<file path="config.mk">
export PLATFORM = ihp-sg13g2
export DESIGN_NAME = wb_arbiter
export DESIGN_NICKNAME = d
export VERILOG_FILES = /design/src/rtl/wb_arbiter.sv
export SDC_FILE = /design/constraint.sdc
export NUM_CORES = 1
export LEC_CHECK = 0
export BUFFER_PORTS_ARGS = -buffer_cell sg13g2_buf_2
export CORE_ASPECT_RATIO = 0.8
export CORE_MARGIN = 30
export CORE_UTILIZATION = 45
export DETAILED_ROUTE_END_ITERATION = 6
export PLACE_DENSITY = 0.88
export SKIP_CTS_REPAIR_TIMING = 1
export SLEW_MARGIN = 30
export SYNTH_ARGS = -nofsm -noshare
export SYNTH_HDL_FRONTEND = slang
export SYNTH_SLANG_ARGS = --single-unit
export TNS_END_PERCENT = 100
</file>
<file path="constraint.sdc">
create_clock -name clk -period 1.9 [get_ports clk]
set_input_delay 0.285 -clock clk [delete_from_list [all_inputs] [get_ports clk]]
set_output_delay 0.285 -clock clk [all_outputs]
set_load 0.02 [all_outputs]
</file>
<file path="src/rtl/wb_arbiter.sv">
// wb_arbiter: writeback stage and regfile write-port arbiter.
//
// Selects and aligns the main pipeline result and merges it with completions
// from long-latency side units (multiplier, divider, ...) onto the single
// regfile write port. Side results use a valid/ready handshake. A per-channel
// starvation counter forces a one-cycle main-pipeline stall so that a side unit
// cannot be locked out by a continuously busy main pipeline.
//
// Ports:
//   clk, rst            clock, synchronous active-high reset
//   pipe_*              main pipeline result, operands and load info
//   side_valid/rd/data  side completion channels (channel i in slice i)
//   side_ready          combinational grant to a side channel (one-hot or zero)
//   stall_o             registered; main pipeline must hold this cycle
//   load_regfile        registered regfile write enable
//   rd_reg              registered write address
//   regfilemux_o        registered write data
module wb_arbiter #(
    parameter int unsigned XLEN         = 32,
    parameter int unsigned NUM_SIDE     = 2,
    parameter int unsigned STARVE_LIMIT = 4
) (
    input  logic                      clk,
    input  logic                      rst,
    input  logic                      pipe_valid,
    input  logic                      pipe_load_regfile,
    input  logic [4:0]                pipe_rd,
    input  logic [2:0]                pipe_sel,
    input  logic [2:0]                pipe_funct3,
    input  logic [$clog2(XLEN/8)-1:0] pipe_addr_lo,
    input  logic [XLEN-1:0]           pipe_alu,
    input  logic [XLEN-1:0]           pipe_u_imm,
    input  logic [XLEN-1:0]           pipe_pc,
    input  logic [XLEN-1:0]           pipe_mem_rdata,
    input  logic                      pipe_br_en,
    input  logic [NUM_SIDE-1:0]       side_valid,
    input  logic [5*NUM_SIDE-1:0]     side_rd,
    input  logic [XLEN*NUM_SIDE-1:0]  side_data,
    output logic [NUM_SIDE-1:0]       side_ready,
    output logic                      stall_o,
    output logic                      load_regfile,
    output logic [4:0]                rd_reg,
    output logic [XLEN-1:0]           regfilemux_o
);

    localparam int unsigned OffW  = $clog2(XLEN/8);
    localparam int unsigned IdxW  = (NUM_SIDE > 1) ? $clog2(NUM_SIDE) : 1;
    localparam logic [3:0]  Limit = 4'(STARVE_LIMIT);

    // State
    logic                     r_stall;
    logic [IdxW-1:0]          r_ptr;      // first channel to consider next
    logic [NUM_SIDE-1:0][3:0] r_starve;
    logic                     r_we;
    logic [4:0]               r_rd;
    logic [XLEN-1:0]          r_data;

    // Load alignment / main result
    logic [OffW-1:0] w_off;
    logic [XLEN-1:0] w_sh;
    logic [XLEN-1:0] w_load;
    logic            w_load_bad;
    logic [XLEN-1:0] w_main_data;
    logic            w_main_bad;

    // Arbitration
    logic [NUM_SIDE-1:0]      w_at_limit;
    logic [NUM_SIDE-1:0]      w_cand;
    logic                     w_main_take;
    logic                     w_grant_any;
    logic [IdxW-1:0]          w_grant_idx;
    int unsigned              w_j;
    logic [IdxW-1:0]          w_ptr_d;
    logic [NUM_SIDE-1:0][3:0] w_starve_d;
    logic                     w_stall_d;
    logic                     w_take;
    logic                     w_we;
    logic [4:0]               w_rd;
    logic [XLEN-1:0]          w_data;

    always_comb begin
        // Misaligned offsets round down to the access size.
        w_off      = pipe_addr_lo & ~OffW'((32'd1 << pipe_funct3[1:0]) - 32'd1);
        w_sh       = pipe_mem_rdata >> {w_off, 3'b000};
        w_load     = '0;
        w_load_bad = 1'b0;
        case (pipe_funct3)
            3'd0: w_load = XLEN'($signed(w_sh[7:0]));
            3'd1: w_load = XLEN'($signed(w_sh[15:0]));
            3'd2: w_load = XLEN'($signed(w_sh[31:0]));
            3'd3: begin
                if (XLEN == 64) w_load = w_sh;
                else            w_load_bad = 1'b1;
            end
            3'd4: w_load = XLEN'(w_sh[7:0]);
            3'd5: w_load = XLEN'(w_sh[15:0]);
            3'd6: begin
                if (XLEN == 64) w_load = XLEN'(w_sh[31:0]);
                else            w_load_bad = 1'b1;
            end
            default: w_load_bad = 1'b1;
        endcase
    end

    always_comb begin
        w_main_data = '0;
        w_main_bad  = 1'b0;
        case (pipe_sel)
            3'd0: w_main_data = pipe_alu;
            3'd1: w_main_data = XLEN'(pipe_br_en);
            3'd2: w_main_data = pipe_u_imm;
            3'd3: w_main_data = pipe_pc + XLEN'(4);
            3'd4: begin
                w_main_data = w_load_bad ? '0 : w_load;
                w_main_bad  = w_load_bad;
            end
            default: w_main_bad = 1'b1;
        endcase
    end

    always_comb begin
        w_at_limit = '0;
        for (int i = 0; i < NUM_SIDE; i++) begin
            w_at_limit[i] = side_valid[i] && (r_starve[i] == Limit);
        end

        // A forced stall cycle only serves starved channels; otherwise main wins.
        w_main_take = pipe_valid && !r_stall && !rst;
        if (r_stall)         w_cand = w_at_limit;
        else if (pipe_valid) w_cand = '0;
        else                 w_cand = side_valid;

        w_grant_any = 1'b0;
        w_grant_idx = '0;
        w_j         = 0;
        for (int unsigned k = 0; k < NUM_SIDE; k++) begin
            w_j = (32'(r_ptr) + k) % NUM_SIDE;
            if (!w_grant_any && w_cand[IdxW'(w_j)]) begin
                w_grant_any = 1'b1;
                w_grant_idx = IdxW'(w_j);
            end
        end
        if (rst) w_grant_any = 1'b0;

        side_ready = '0;
        if (w_grant_any) side_ready[w_grant_idx] = 1'b1;

        w_ptr_d = r_ptr;
        if (w_grant_any) begin
            if (32'(w_grant_idx) == NUM_SIDE - 1) w_ptr_d = '0;
            else                                  w_ptr_d = w_grant_idx + IdxW'(1);
        end

        for (int i = 0; i < NUM_SIDE; i++) begin
            if (!side_valid[i] || side_ready[i]) w_starve_d[i] = '0;
            else if (r_starve[i] != Limit)       w_starve_d[i] = r_starve[i] + 4'd1;
            else                                 w_starve_d[i] = r_starve[i];
        end
        w_stall_d = |(w_at_limit & ~side_ready);

        w_take = 1'b0;
        w_we   = 1'b0;
        w_rd   = '0;
        w_data = '0;
        if (w_grant_any) begin
            w_take = 1'b1;
            w_rd   = side_rd[5*32'(w_grant_idx) +: 5];
            w_data = side_data[XLEN*32'(w_grant_idx) +: XLEN];
            w_we   = (w_rd != 5'd0);
        end else if (w_main_take) begin
            w_take = 1'b1;
            w_rd   = pipe_rd;
            w_data = w_main_data;
            w_we   = pipe_load_regfile && (pipe_rd != 5'd0);
        end
    end

    always_ff @(posedge clk) begin
        if (rst) begin
            r_stall  <= 1'b0;
            r_ptr    <= '0;
            r_starve <= '0;
            r_we     <= 1'b0;
            r_rd     <= '0;
            r_data   <= '0;
        end else begin
            r_stall  <= w_stall_d;
            r_ptr    <= w_ptr_d;
            r_starve <= w_starve_d;
            r_we     <= w_we;
            if (w_take) begin
                r_rd   <= w_rd;
                r_data <= w_data;
            end
        end
    end

    assign stall_o      = r_stall;
    assign load_regfile = r_we;
    assign rd_reg       = r_rd;
    assign regfilemux_o = r_data;

`ifndef SYNTHESIS
    always_ff @(posedge clk) begin
        if (!rst && w_main_take && w_main_bad) begin
            $fatal(1, "wb_arbiter: illegal pipe_sel %0d / funct3 %0d", pipe_sel, pipe_funct3);
        end
    end
`endif

endmodule

</file>
==> run summary, run 1 <==
outcome -> completed
share of layout cells above drive strength 1 -> 29.0%
Max-slew headroom -> 85.1%
number of distinct library cells after synthesis -> 33
max FFs per register -> 32
Root Buffer -> buf_8
worst skew pair latency -> 180 ps
clk slew on worst S/H paths -> 30 ps
Pre-Repair DR Iteration Count -> 5
total clock sinks -> 48
Well Taps -> 0
max cap viols -> 0
CP endpoint kind -> flop
Yosys reg bits -> 48
RR Startpoint -> r_starve[4]
crit path launch type -> flop
DPL Wire Length -> 28600 um
dpl ws -> 140 ps
Sequential Area -> 0.00235 mm^2
Routability Congestion -> 0.611
vias -> 5955
worst vdd ir -> 0.00514 V
largest net degree at the start of global routing -> 9
CTS buffer count -> 9
Pwr Density -> 242 mW/mm^2
core area -> 0.0186 mm^2
number of fill cells in the layout -> 1072
Multi-input gate area -> 0.00555 mm^2
YS warnings -> 1
CTS tree -> done
WL final -> 32400 um
final worst slack -> 112 ps
placed insts -> 953
post-synth top area share -> 27.3%
Final Critical Period -> 1790 ps
die height -> 184 um
antenna violations before repair -> 0
final std cells w/o fill -> 964
Net count, final -> 1188
hold path depth -> 3
first-pass GRT wire length -> 45800 um
R2R setup slack -> 110 ps
dominant cells by area after synthesis -> dfrbpq_1, mux2_1, o21ai_1, a22oi_1, a221oi_1
peak fanout along the critical path -> 8
antenna-violating nets left -> 0
Hold Path Class -> in -> reg
Leak -> 505 nW
Post-Route Setup TNS -> 0 ps
WL per Instance -> 33.6 um
drt via density -> 6.18
die area -> 0.0395 mm^2
Synth Area per Inst -> 13.5 um^2
max-fanout violation count -> 0
Iter 0 DRT Violations -> 562
global router's overall resource usage -> 10.6%
vias in the first global route -> 6101
CP Data Arrival Time -> 1840 ps
measured slew at the worst slew-check pin -> 373 ps
Post-Syn Area -> 0.00861 mm^2
Chip Width -> 215 um
PortBufs -> 262
Hold Path End -> regfilemux_o[3]
final hold viol count -> 0
drc violations -> 0
worst r2r path cells -> 8
Setup Viol. Count Final -> 0
GR Overflow Total -> 0
Worst Path Class, Setup -> reg -> reg
IO Count -> 263
CP Data Required Time -> 1950 ps
Post-Syn Instances -> 638
Area Overhead vs Synth -> 33.3%
reg-to-reg endpoint -> regfilemux_o[9]
Slew Limit Fails -> 0
fmax -> 0.559 GHz
final core occ -> 61.6%
Starting Density -> 46.2%
Ant. Diodes -> 0
Yosys top cell by area -> dfrbpq_1
RSZ-0062 raised after global routing -> false
Clock Skew -> 3.57 ps
Main synth FF type -> dfrbpq_1
min-delay src -> side_data[3]
final period utilization -> 94.1%
FP Rows -> 32
Seq/Total Area, Yosys -> 27.3%
H-tree depth -> 3
final worst hold slack -> 287 ps
CTS Buffer Depth -> 2
[power by group]
group	total (W)	internal, W	switching (W)
Combinational	0.000706	0.000329	0.000377
Clock	0.000600	0.000348	0.000251
Sequential	0.00148	0.00145	0.0000266
Total	0.00278	0.00213	0.000655
[worst max-delay path, cell delays in order (launching register included)]
cell and delay (ps):
dfrbpq_1 230, or4_1 250, a221oi_1 280, buf_1 210, buf_1 180, buf_1 200, nor2b_1 70, a221oi_1 160
a21oi_1 90
[layout make-up]
| cell class | instances | share of cell area [%] |
|---|---|---|
| tie | 48 | 3.03 |
| sequential | 48 | 20.5 |
| timing repair buffer | 331 | 25.1 |
| multi-input combinational | 503 | 48.3 |
| clock buffer | 9 | 1.85 |
| inverter | 25 | 1.19 |
[worst max path at each step]
stage | end | depth (start not counted) | slack, ps | startpoint
finish | regfilemux_o[9] | 8 | 110 | r_starve[4]
CTS | regfilemux_o[9] | 8 | 130 | r_starve[4]
global placement | regfilemux_o[9] | 8 | 190 | r_starve[4]
detailed placement | regfilemux_o[9] | 8 | 140 | r_starve[4]
floorplan | regfilemux_o[6] | 10 | 420 | pipe_funct3[0]
global route | regfilemux_o[9] | 9 | 40 | r_starve[6]
[Yosys cell counts, types with 2 or more instances]
cell	instances
nand2_1	51
nor2_2	2
nor2_1	47
dfrbpq_1	48
or4_1	3
nand2b_1	15
buf_2	19
and2_1	17
xnor2_1	24
buf_1	34
a22oi_1	45
a21o_1	11
nand4_1	5
mux4_1	9
nor3_1	16
a221oi_1	31
nand3b_1	3
nor2b_1	23
o21ai_1	59
nor4_1	9
buf_8	4
mux2_1	34
nor4_2	3
buf_4	4
and4_1	3
inv_1	25
xor2_1	10
or2_1	5
nand3_1	27
a21oi_1	49
[through the flow]
| stage | power (W) | instance area (um^2) |
|---|---|---|
| after detailed placement | 0.00218 | 11300 |
| after global placement | 0.00217 | 11300 |
| after CTS | 0.00278 | 11500 |
| final | 0.00278 | 11500 |
| after floorplan | 0.00185 | 8960 |
| after global routing | 0.00289 | 11500 |
[kinds of logic after synthesis]
kind of cell / count (synthesis) / synth area share [%]
compound gates: 195 / 23.9
other cells: 1 / 0.0843
flops: 48 / 27.3
buf+inv: 86 / 8.22
mux: 43 / 11.1
xor+xnor: 34 / 5.73
simple gates: 231 / 23.6
[placed cells by master, fill, tap and decap left out]
master | netlist | final
a21o_1 | 11 | 11
a21oi_1 | 49 | 49
a221oi_1 | 31 | 31
a22oi_1 | 45 | 45
and2_1 | 17 | 17
and3_1 | 1 | 1
and4_1 | 3 | 3
buf_1 | 34 | 65
buf_2 | 19 | 266
buf_8 | 4 | 9
dfrbpq_1 | 48 | 48
inv_1 | 25 | 25
mux2_1 | 34 | 34
mux4_1 | 9 | 9
nand2_1 | 51 | 51
nand2b_1 | 15 | 15
nand3_1 | 27 | 27
nand3b_1 | 3 | 3
nand4_1 | 5 | 5
nor2_1 | 47 | 47
nor2_2 | 2 | 2
nor2b_1 | 23 | 23
nor3_1 | 16 | 16
nor4_1 | 9 | 9
nor4_2 | 3 | 3
o21ai_1 | 59 | 59
or2_1 | 5 | 5
or3_1 | 1 | 1
or4_1 | 3 | 3
tiehi | 1 | 48
xnor2_1 | 24 | 24
xor2_1 | 10 | 10
[layer usage]
metal / global-route usage [%] / vias to the layer above / wire length (um)
Metal3: 18.1 / 271 / 15200
Metal5: 0 / - / 29
Metal1: - / 2953 / -
Metal2: 24.6 / 2726 / 15500
Metal4: 0.421 / 5 / 1600
Note: power is estimated with default switching activity, not from simulation.
==> inputs of run 2 (changes only) <==
--- a/config.mk
+++ b/config.mk
@@ -5,12 +5,13 @@
 export SDC_FILE = /design/constraint.sdc
 export NUM_CORES = 1
 export LEC_CHECK = 0
+export ABC_AREA = 1
 export BUFFER_PORTS_ARGS = -buffer_cell sg13g2_buf_2
 export CORE_ASPECT_RATIO = 0.8
 export CORE_MARGIN = 30
 export CORE_UTILIZATION = 45
 export DETAILED_ROUTE_END_ITERATION = 6
-export PLACE_DENSITY = 0.88
+export PLACE_DENSITY = 0.9
 export SKIP_CTS_REPAIR_TIMING = 1
 export SLEW_MARGIN = 30
 export SYNTH_ARGS = -nofsm -noshare
==> run 2 against run 1 <==
The run now ends with negative setup slack unresolved. Wire length is 5.3% lower. Via count up 2.1%. Core utilization increased by 4.0 points. Register-to-register slack better by 110 ps. Flip-flop and latch count did not move. Largest cell class unchanged. Synthesized cell count rose by 3.3%. Design area is 1.9% lower. Combinational power is 9.9% lower. Global-route usage decreased by 0.069 points. Non-clock buffer count increased by 40. Maximum frequency fell by 21%.
==> run summary, run 2 <==
outcome -> finished with violations (was completed)
violated checks -> negative setup slack
core area -> 0.0172 mm^2 (was 0.0186 mm^2)
WL per Instance -> 29.4 um (was 33.6 um)
synth cell count leaders -> nand2_1, a21oi_1, inv_1, o21ai_1 (was o21ai_1, nand2_1, a21oi_1)
sequential fraction of design power -> 54.4% (was 53.0%)
final std cells w/o fill -> 1042 (was 964)
fmax -> 0.442 GHz (was 0.559 GHz)
most common cell after layout, fill and taps aside -> buf_2 (unchanged)
Clk pwr share -> 22.1% (was 21.6%)
drt via density -> 5.84 (was 6.18)
Worst Path Class, Setup -> in -> reg (was reg -> reg)
worst vdd ir -> 0.00293 V (was 0.00514 V)
PortBufs -> 262 (unchanged)
number of distinct library cells after synthesis -> 25 (was 33)
final hold viol count -> 0 (unchanged)
Pre-Repair DR Iteration Count -> 5 (unchanged)
H-tree depth -> 3 (unchanged)
antenna violations before repair -> 0 (unchanged)
Setup Viol. Count Final -> 10 (was 0)
Hold Path Class -> reg -> reg (was in -> reg)
Area Overhead vs Synth -> 45.0% (was 33.3%)
FP Rows -> 31 (was 32)
total clock sinks -> 48 (unchanged)
Chip Width -> 207 um (was 215 um)
Routability Congestion -> 0.633 (was 0.611)
CP endpoint kind -> flop (unchanged)
max cap viols -> 0 (unchanged)
Multi-input gate area -> 0.00468 mm^2 (was 0.00555 mm^2)
CTS tree -> done (unchanged)
Max-slew headroom -> 84.4% (was 85.1%)
WL Metal4 -> 1690 um (was 1600 um)
largest net degree at the start of global routing -> 9 (unchanged)
Metal2 wire length -> 15000 um (was 15500 um)
max FFs per register -> 32 (unchanged)
drc violations -> 0 (unchanged)
Slew Limit Fails -> 0 (unchanged)
Final Critical Period -> 2260 ps (was 1790 ps)
CTS Buffer Depth -> 2 (unchanged)
worst skew pair latency -> 170 ps (was 180 ps)
Root Buffer -> buf_8 (unchanged)
final worst slack -> -361 ps (was 112 ps)
Pwr Density -> 240 mW/mm^2 (was 242 mW/mm^2)
Post-Syn Area -> 0.00777 mm^2 (was 0.00861 mm^2)
final core occ -> 65.6% (was 61.6%)
clk slew on worst S/H paths -> 30 ps (about the same)
share of layout cells above drive strength 1 -> 30.4% (was 29.0%)
Comb pwr share -> 23.5% (was 25.4%)
DPL Wire Length -> 27000 um (was 28600 um)
fraction of power spent switching nets -> 23.3% (was 23.5%)
Ant. Diodes -> 0 (unchanged)
die area -> 0.0367 mm^2 (was 0.0395 mm^2)
crit path launch type -> input pin (was flop)
Clock Skew -> 3.64 ps (was 3.57 ps)
Starting Density -> 45.3% (was 46.2%)
final worst hold slack -> 283 ps (was 287 ps)
Int Pwr -> 0.00208 W (was 0.00213 W)
first-pass GRT wire length -> 42700 um (was 45800 um)
Post-Syn Instances -> 659 (was 638)
final period utilization -> 119% (was 94.1%)
YS warnings -> 1 (unchanged)
CP Data Arrival Time -> 2310 ps (was 1840 ps)
Seq/Total Area, Yosys -> 30.3% (was 27.3%)
Iter 0 DRT Violations -> 513 (was 562)
number of fill cells in the layout -> 935 (was 1072)
most frequent cells in the layout -> buf_2, nand2_1, buf_1 (was buf_2, buf_1, o21ai_1)
Yosys reg bits -> 48 (unchanged)
Synth Area per Inst -> 11.8 um^2 (was 13.5 um^2)
count leader, synth -> nand2_1 (was o21ai_1)
RSZ-0062 raised after global routing -> true (was false)
IO Count -> 263 (unchanged)
global router's overall resource usage -> 10.5% (was 10.6%)
Net count, final -> 1266 (was 1188)
measured slew at the worst slew-check pin -> 392 ps (was 373 ps)
dominant cells by area after synthesis -> dfrbpq_1, nand2_1, a221oi_1, a21oi_1, o21ai_1 (was dfrbpq_1, mux2_1, o21ai_1, a22oi_1, a221oi_1)
CP Data Required Time -> 1950 ps (about the same)
max-fanout violation count -> 0 (unchanged)
Critical Path Max Stage Delay -> 190 ps (was 280 ps)
CTS buffer count -> 9 (unchanged)
peak fanout along the critical path -> 3 (was 8)
Metal3 wire len -> 13900 um (was 15200 um)
placed insts -> 1026 (was 953)
Well Taps -> 0 (unchanged)
vias -> 6081 (was 5955)
post-synth top area share -> 30.3% (was 27.3%)
Yosys top cell by area -> dfrbpq_1 (unchanged)
crit-path most repeated cell -> nor3_2 (was buf_1)
die height -> 177 um (was 184 um)
GR Overflow Total -> 0 (unchanged)
antenna-violating nets left -> 0 (unchanged)
WL final -> 30600 um (was 32400 um)
Leak -> 431 nW (was 505 nW)
vias in the first global route -> 5843 (was 6101)
master of the slowest instance on the critical path -> nand4_1 (was a221oi_1)
P_sw -> 0.000631 W (was 0.000655 W)
cells along the critical path -> buf_2 > inv_2 > nor3_2 > nand4_1 > nor3_2 > nand4_1 > nor3_2 > nand4_1 > nor3_2 > nand3_1 > nor3_2 > buf_1 > nand2_2 > nor2_2 > buf_2 > nand2_1 > nand3_1 > a21o_1 > a21oi_1 (was or4_1 > a221oi_1 > buf_1 > buf_1 > buf_1 > nor2b_1 > a221oi_1 > a21oi_1)
Main synth FF type -> dfrbpq_1 (unchanged)
Sequential Area -> 0.00235 mm^2 (unchanged)
[run 2: cells by family after synthesis]
family / after synthesis / synth area share, %
buffers and inverters: 113 / 10.1
AND/OR/NAND/NOR: 278 / 29.6
flip-flops: 48 / 30.3
XOR/XNOR: 2 / 0.374
AO/OA/AOI/OAI: 217 / 29.5
other: 1 / 0.0935
[run 2: metal layers]
metal | vias to the layer above | global-route usage, % | part of all wire [%]
Metal5 | - | 0 | 0.078
Metal1 | 3075 | - | -
Metal3 | 288 | 17.3 | 45
Metal4 | 8 | 0.181 | 5.5
Metal2 | 2710 | 25.6 | 49
[run 2: per-stage QoR]
stage	area (um^2)	total power (W)	TNS (ps)	setup slack, ps
finish	11300	0.00271	-2580	-361
global route	11300	0.00281	-4460	-526
CTS	11100	0.00270	-1950	-312
detailed placement	10900	0.00210	-4170	-491
global placement	10900	0.00208	-2940	-397
floorplan	8110	0.00177	-2410	-406
[run 2: layout make-up]
class	instances	area share [%]
timing repair buffer	371	29.2
multi-input combinational	497	41.5
clock buffer	9	1.88
tie	48	3.09
sequential	48	20.9
inverter	69	3.40
[run 2: worst paths after layout]
kind | slack (ps) | cells after the start | from | to
worst min-delay path | 280 | 1 | r_starve[0] | r_starve[0]
worst min register to register | 280 | 1 | r_starve[0] | r_starve[0]
worst max register to register | 220 | 14 | r_starve[0] | regfilemux_o[0]
worst max-delay path | -360 | 19 | pipe_pc[4] | regfilemux_o[27]
[run 2: power groups by stage]
| stage | registers (W) | clock network, W | logic (W) |
|---|---|---|---|
| floorplan | 0.00151 | 0 | 0.000256 |
| global placement | 0.00148 | 0 | 0.000601 |
| detailed placement | 0.00148 | 0 | 0.000612 |
| CTS | 0.00147 | 0.000611 | 0.000615 |
| global route | 0.00147 | 0.000647 | 0.000689 |
| finish | 0.00147 | 0.000599 | 0.000636 |
[run 2: critical path: cells and delay by family]
kind	cells	cell delay, ps
buffers and inverters	4	310
AO/OA/AOI/OAI	2	160
AND/OR/NAND/NOR	13	1540
==> inputs of run 3 (changes only) <==
--- a/config.mk
+++ b/config.mk
@@ -7,7 +7,7 @@
 export LEC_CHECK = 0
 export ABC_AREA = 1
 export BUFFER_PORTS_ARGS = -buffer_cell sg13g2_buf_2
-export CORE_ASPECT_RATIO = 0.8
+export CORE_ASPECT_RATIO = 1.25
 export CORE_MARGIN = 30
 export CORE_UTILIZATION = 45
 export DETAILED_ROUTE_END_ITERATION = 6
==> run 3 against run 2 <==
The run still ends with negative setup slack unresolved. Die area is the same. Largest power group unchanged. Register-to-register slack lost 50 ps. First-iteration DRC count grew 8.4%. Worst setup slack gained 82 ps. Core utilization grew 0.85 points. Maximum frequency grew 3.8%. Non-clock buffer count shrank 4. Hold slack lost 0.51 ps. Critical path depth grew 1. Global-route usage grew 0.20 points.
==> run summary, run 3 (synthesis gave the netlist of run 2 again) <==
Well Taps -> 0 (unchanged)
Net count, final -> 1262 (was 1266)
hold path depth -> 1 (unchanged)
measured slew at the worst slew-check pin -> 284 ps (was 392 ps)
CTS Buffer Depth -> 2 (unchanged)
Pre-Repair DR Iteration Count -> 5 (unchanged)
Metal2 wire length -> 15800 um (was 15000 um)
core area -> 0.0168 mm^2 (was 0.0172 mm^2)
RSZ-0062 raised after global routing -> true (unchanged)
drc violations -> 0 (unchanged)
max-fanout violation count -> 0 (unchanged)
first-pass GRT wire length -> 42800 um (was 42700 um)
crit path launch type -> input pin (unchanged)
final period utilization -> 115% (was 119%)
GR Overflow Total -> 0 (unchanged)
vias -> 6195 (was 6081)
max FFs per register -> 32 (unchanged)
most common cell after layout, fill and taps aside -> buf_2 (unchanged)
antenna violations before repair -> 0 (unchanged)
CTS buffer count -> 9 (unchanged)
Pwr Density -> 240 mW/mm^2 (about the same)
CTS tree -> done (unchanged)
Final Critical Period -> 2180 ps (was 2260 ps)
CP Data Arrival Time -> 2240 ps (was 2310 ps)
Metal3 wire len -> 12900 um (was 13900 um)
die area -> 0.0367 mm^2 (unchanged)
Setup Viol. Count Final -> 11 (was 10)
CP Data Required Time -> 1960 ps (was 1950 ps)
Multi-input gate area -> 0.00464 mm^2 (was 0.00468 mm^2)
reg-to-reg endpoint -> regfilemux_o[23] (was regfilemux_o[0])
H-tree depth -> 3 (unchanged)
Ant. Diodes -> 0 (unchanged)
peak fanout along the critical path -> 4 (was 3)
Root Buffer -> buf_8 (unchanged)
worst vdd ir -> 0.00657 V (was 0.00293 V)
Max-slew headroom -> 88.7% (was 84.4%)
Starting Density -> 46.2% (was 45.3%)
final worst slack -> -279 ps (was -361 ps)
outcome -> finished with violations (unchanged)
fmax -> 0.459 GHz (was 0.442 GHz)
post-route cell area -> 0.0112 mm^2 (was 0.0113 mm^2)
worst skew pair latency -> 170 ps (about the same)
Slew Limit Fails -> 0 (unchanged)
Sequential Area -> 0.00235 mm^2 (unchanged)
drt via density -> 5.97 (was 5.84)
WL final -> 30700 um (was 30600 um)
DPL Wire Length -> 27100 um (was 27000 um)
Worst Path Class, Setup -> in -> reg (unchanged)
violated checks -> negative setup slack (unchanged)
Clock Skew -> 2.98 ps (was 3.64 ps)
min-delay src -> r_starve[0] (unchanged)
RR Startpoint -> r_starve[0] (unchanged)
PortBufs -> 262 (unchanged)
clk slew on worst S/H paths -> 30 ps (about the same)
Hold Path Class -> reg -> reg (unchanged)
CP endpoint kind -> flop (unchanged)
antenna-violating nets left -> 0 (unchanged)
global router's overall resource usage -> 10.7% (was 10.5%)
Iter 0 DRT Violations -> 556 (was 513)
vias in the first global route -> 5787 (was 5843)
Leak -> 410 nW (was 431 nW)
share of layout cells above drive strength 1 -> 28.8% (was 30.4%)
Area Overhead vs Synth -> 44.1% (was 45.0%)
Chip Width -> 177 um (was 207 um)
total power -> 0.00269 W (was 0.00271 W)
Routability Congestion -> 0.613 (was 0.633)
worst r2r path cells -> 13 (was 14)
post-place instance area -> 0.0108 mm^2 (was 0.0109 mm^2)
number of fill cells in the layout -> 926 (was 935)
max cap viols -> 0 (unchanged)
WL per Instance -> 29.6 um (was 29.4 um)
die height -> 207 um (was 177 um)
largest net degree at the start of global routing -> 9 (unchanged)
dpl ws -> -436 ps (was -491 ps)
Hold Path End -> r_starve[0] (unchanged)
final hold viol count -> 0 (unchanged)
total clock sinks -> 48 (unchanged)
FP Rows -> 38 (was 31)
WL Metal4 -> 2050 um (was 1690 um)
Post-Route Setup TNS -> -1810 ps (was -2580 ps)
R2R setup slack -> 170 ps (was 220 ps)
most frequent cells in the layout -> buf_2, nand2_1, buf_1 (unchanged)
IO Count -> 263 (unchanged)
final worst hold slack -> 282 ps (was 283 ps)
run 3: final cells by class:
| class | instances | area share (%) |
|---|---|---|
| sequential | 48 | 21.0 |
| multi-input combinational | 497 | 41.5 |
| tie | 48 | 3.11 |
| timing repair buffer | 367 | 29.0 |
| inverter | 69 | 3.44 |
| clock buffer | 9 | 1.90 |
run 3: worst max path at each step:
stage | startpoint | slack (ps) | cells past startpoint | end
after floorplan | pipe_pc[2] | -410 | 18 | regfilemux_o[31]
after global routing | pipe_pc[2] | -490 | 20 | regfilemux_o[31]
final | pipe_pc[2] | -280 | 20 | regfilemux_o[31]
after global placement | pipe_pc[2] | -350 | 20 | regfilemux_o[31]
after CTS | pipe_pc[2] | -260 | 20 | regfilemux_o[31]
after detailed placement | pipe_pc[2] | -440 | 20 | regfilemux_o[31]
run 3: power breakdown:
part | switching (W) | internal, W | total [W]
logic | 0.000352 | 0.000275 | 0.000627
clock network | 0.000243 | 0.000348 | 0.000591
registers | 0.0000231 | 0.00145 | 0.00147
total | 0.000618 | 0.00207 | 0.00269
run 3: worst max-delay path, cell delays in order:
cell and delay (ps):
buf_16 50, nand2_2 50, nor3_2 90, nand4_1 130
buf_4 120, nor3_2 90, nand4_1 150, nor3_2 110
nand4_1 160, nor3_2 110, nand3_1 150, nor3_2 120
nand3_1 140, nor3_2 150, nand2_2 80, nand2_1 40
nand3_1 60, nand2_1 50, nand2_1 50, nand2_1 30
run 3: per-stage QoR:
stage	utilization, %	std cells
6_report	66.5	1038
4_1_cts	65.5	1031
2_1_floorplan	-	706
3_3_place_gp	64.2	1022
3_5_place_dp	64.2	1022
5_1_grt	66.5	1038
run 3: per-layer routing:
| metal | vias up | part of all wire, % | track usage [%] |
|---|---|---|---|
| Metal1 | 3069 | - | - |
| Metal2 | 2803 | 51 | 28.0 |
| Metal3 | 319 | 42 | 15.9 |
| Metal4 | 4 | 6.7 | 0.390 |
| Metal5 | - | 0.062 | 0 |
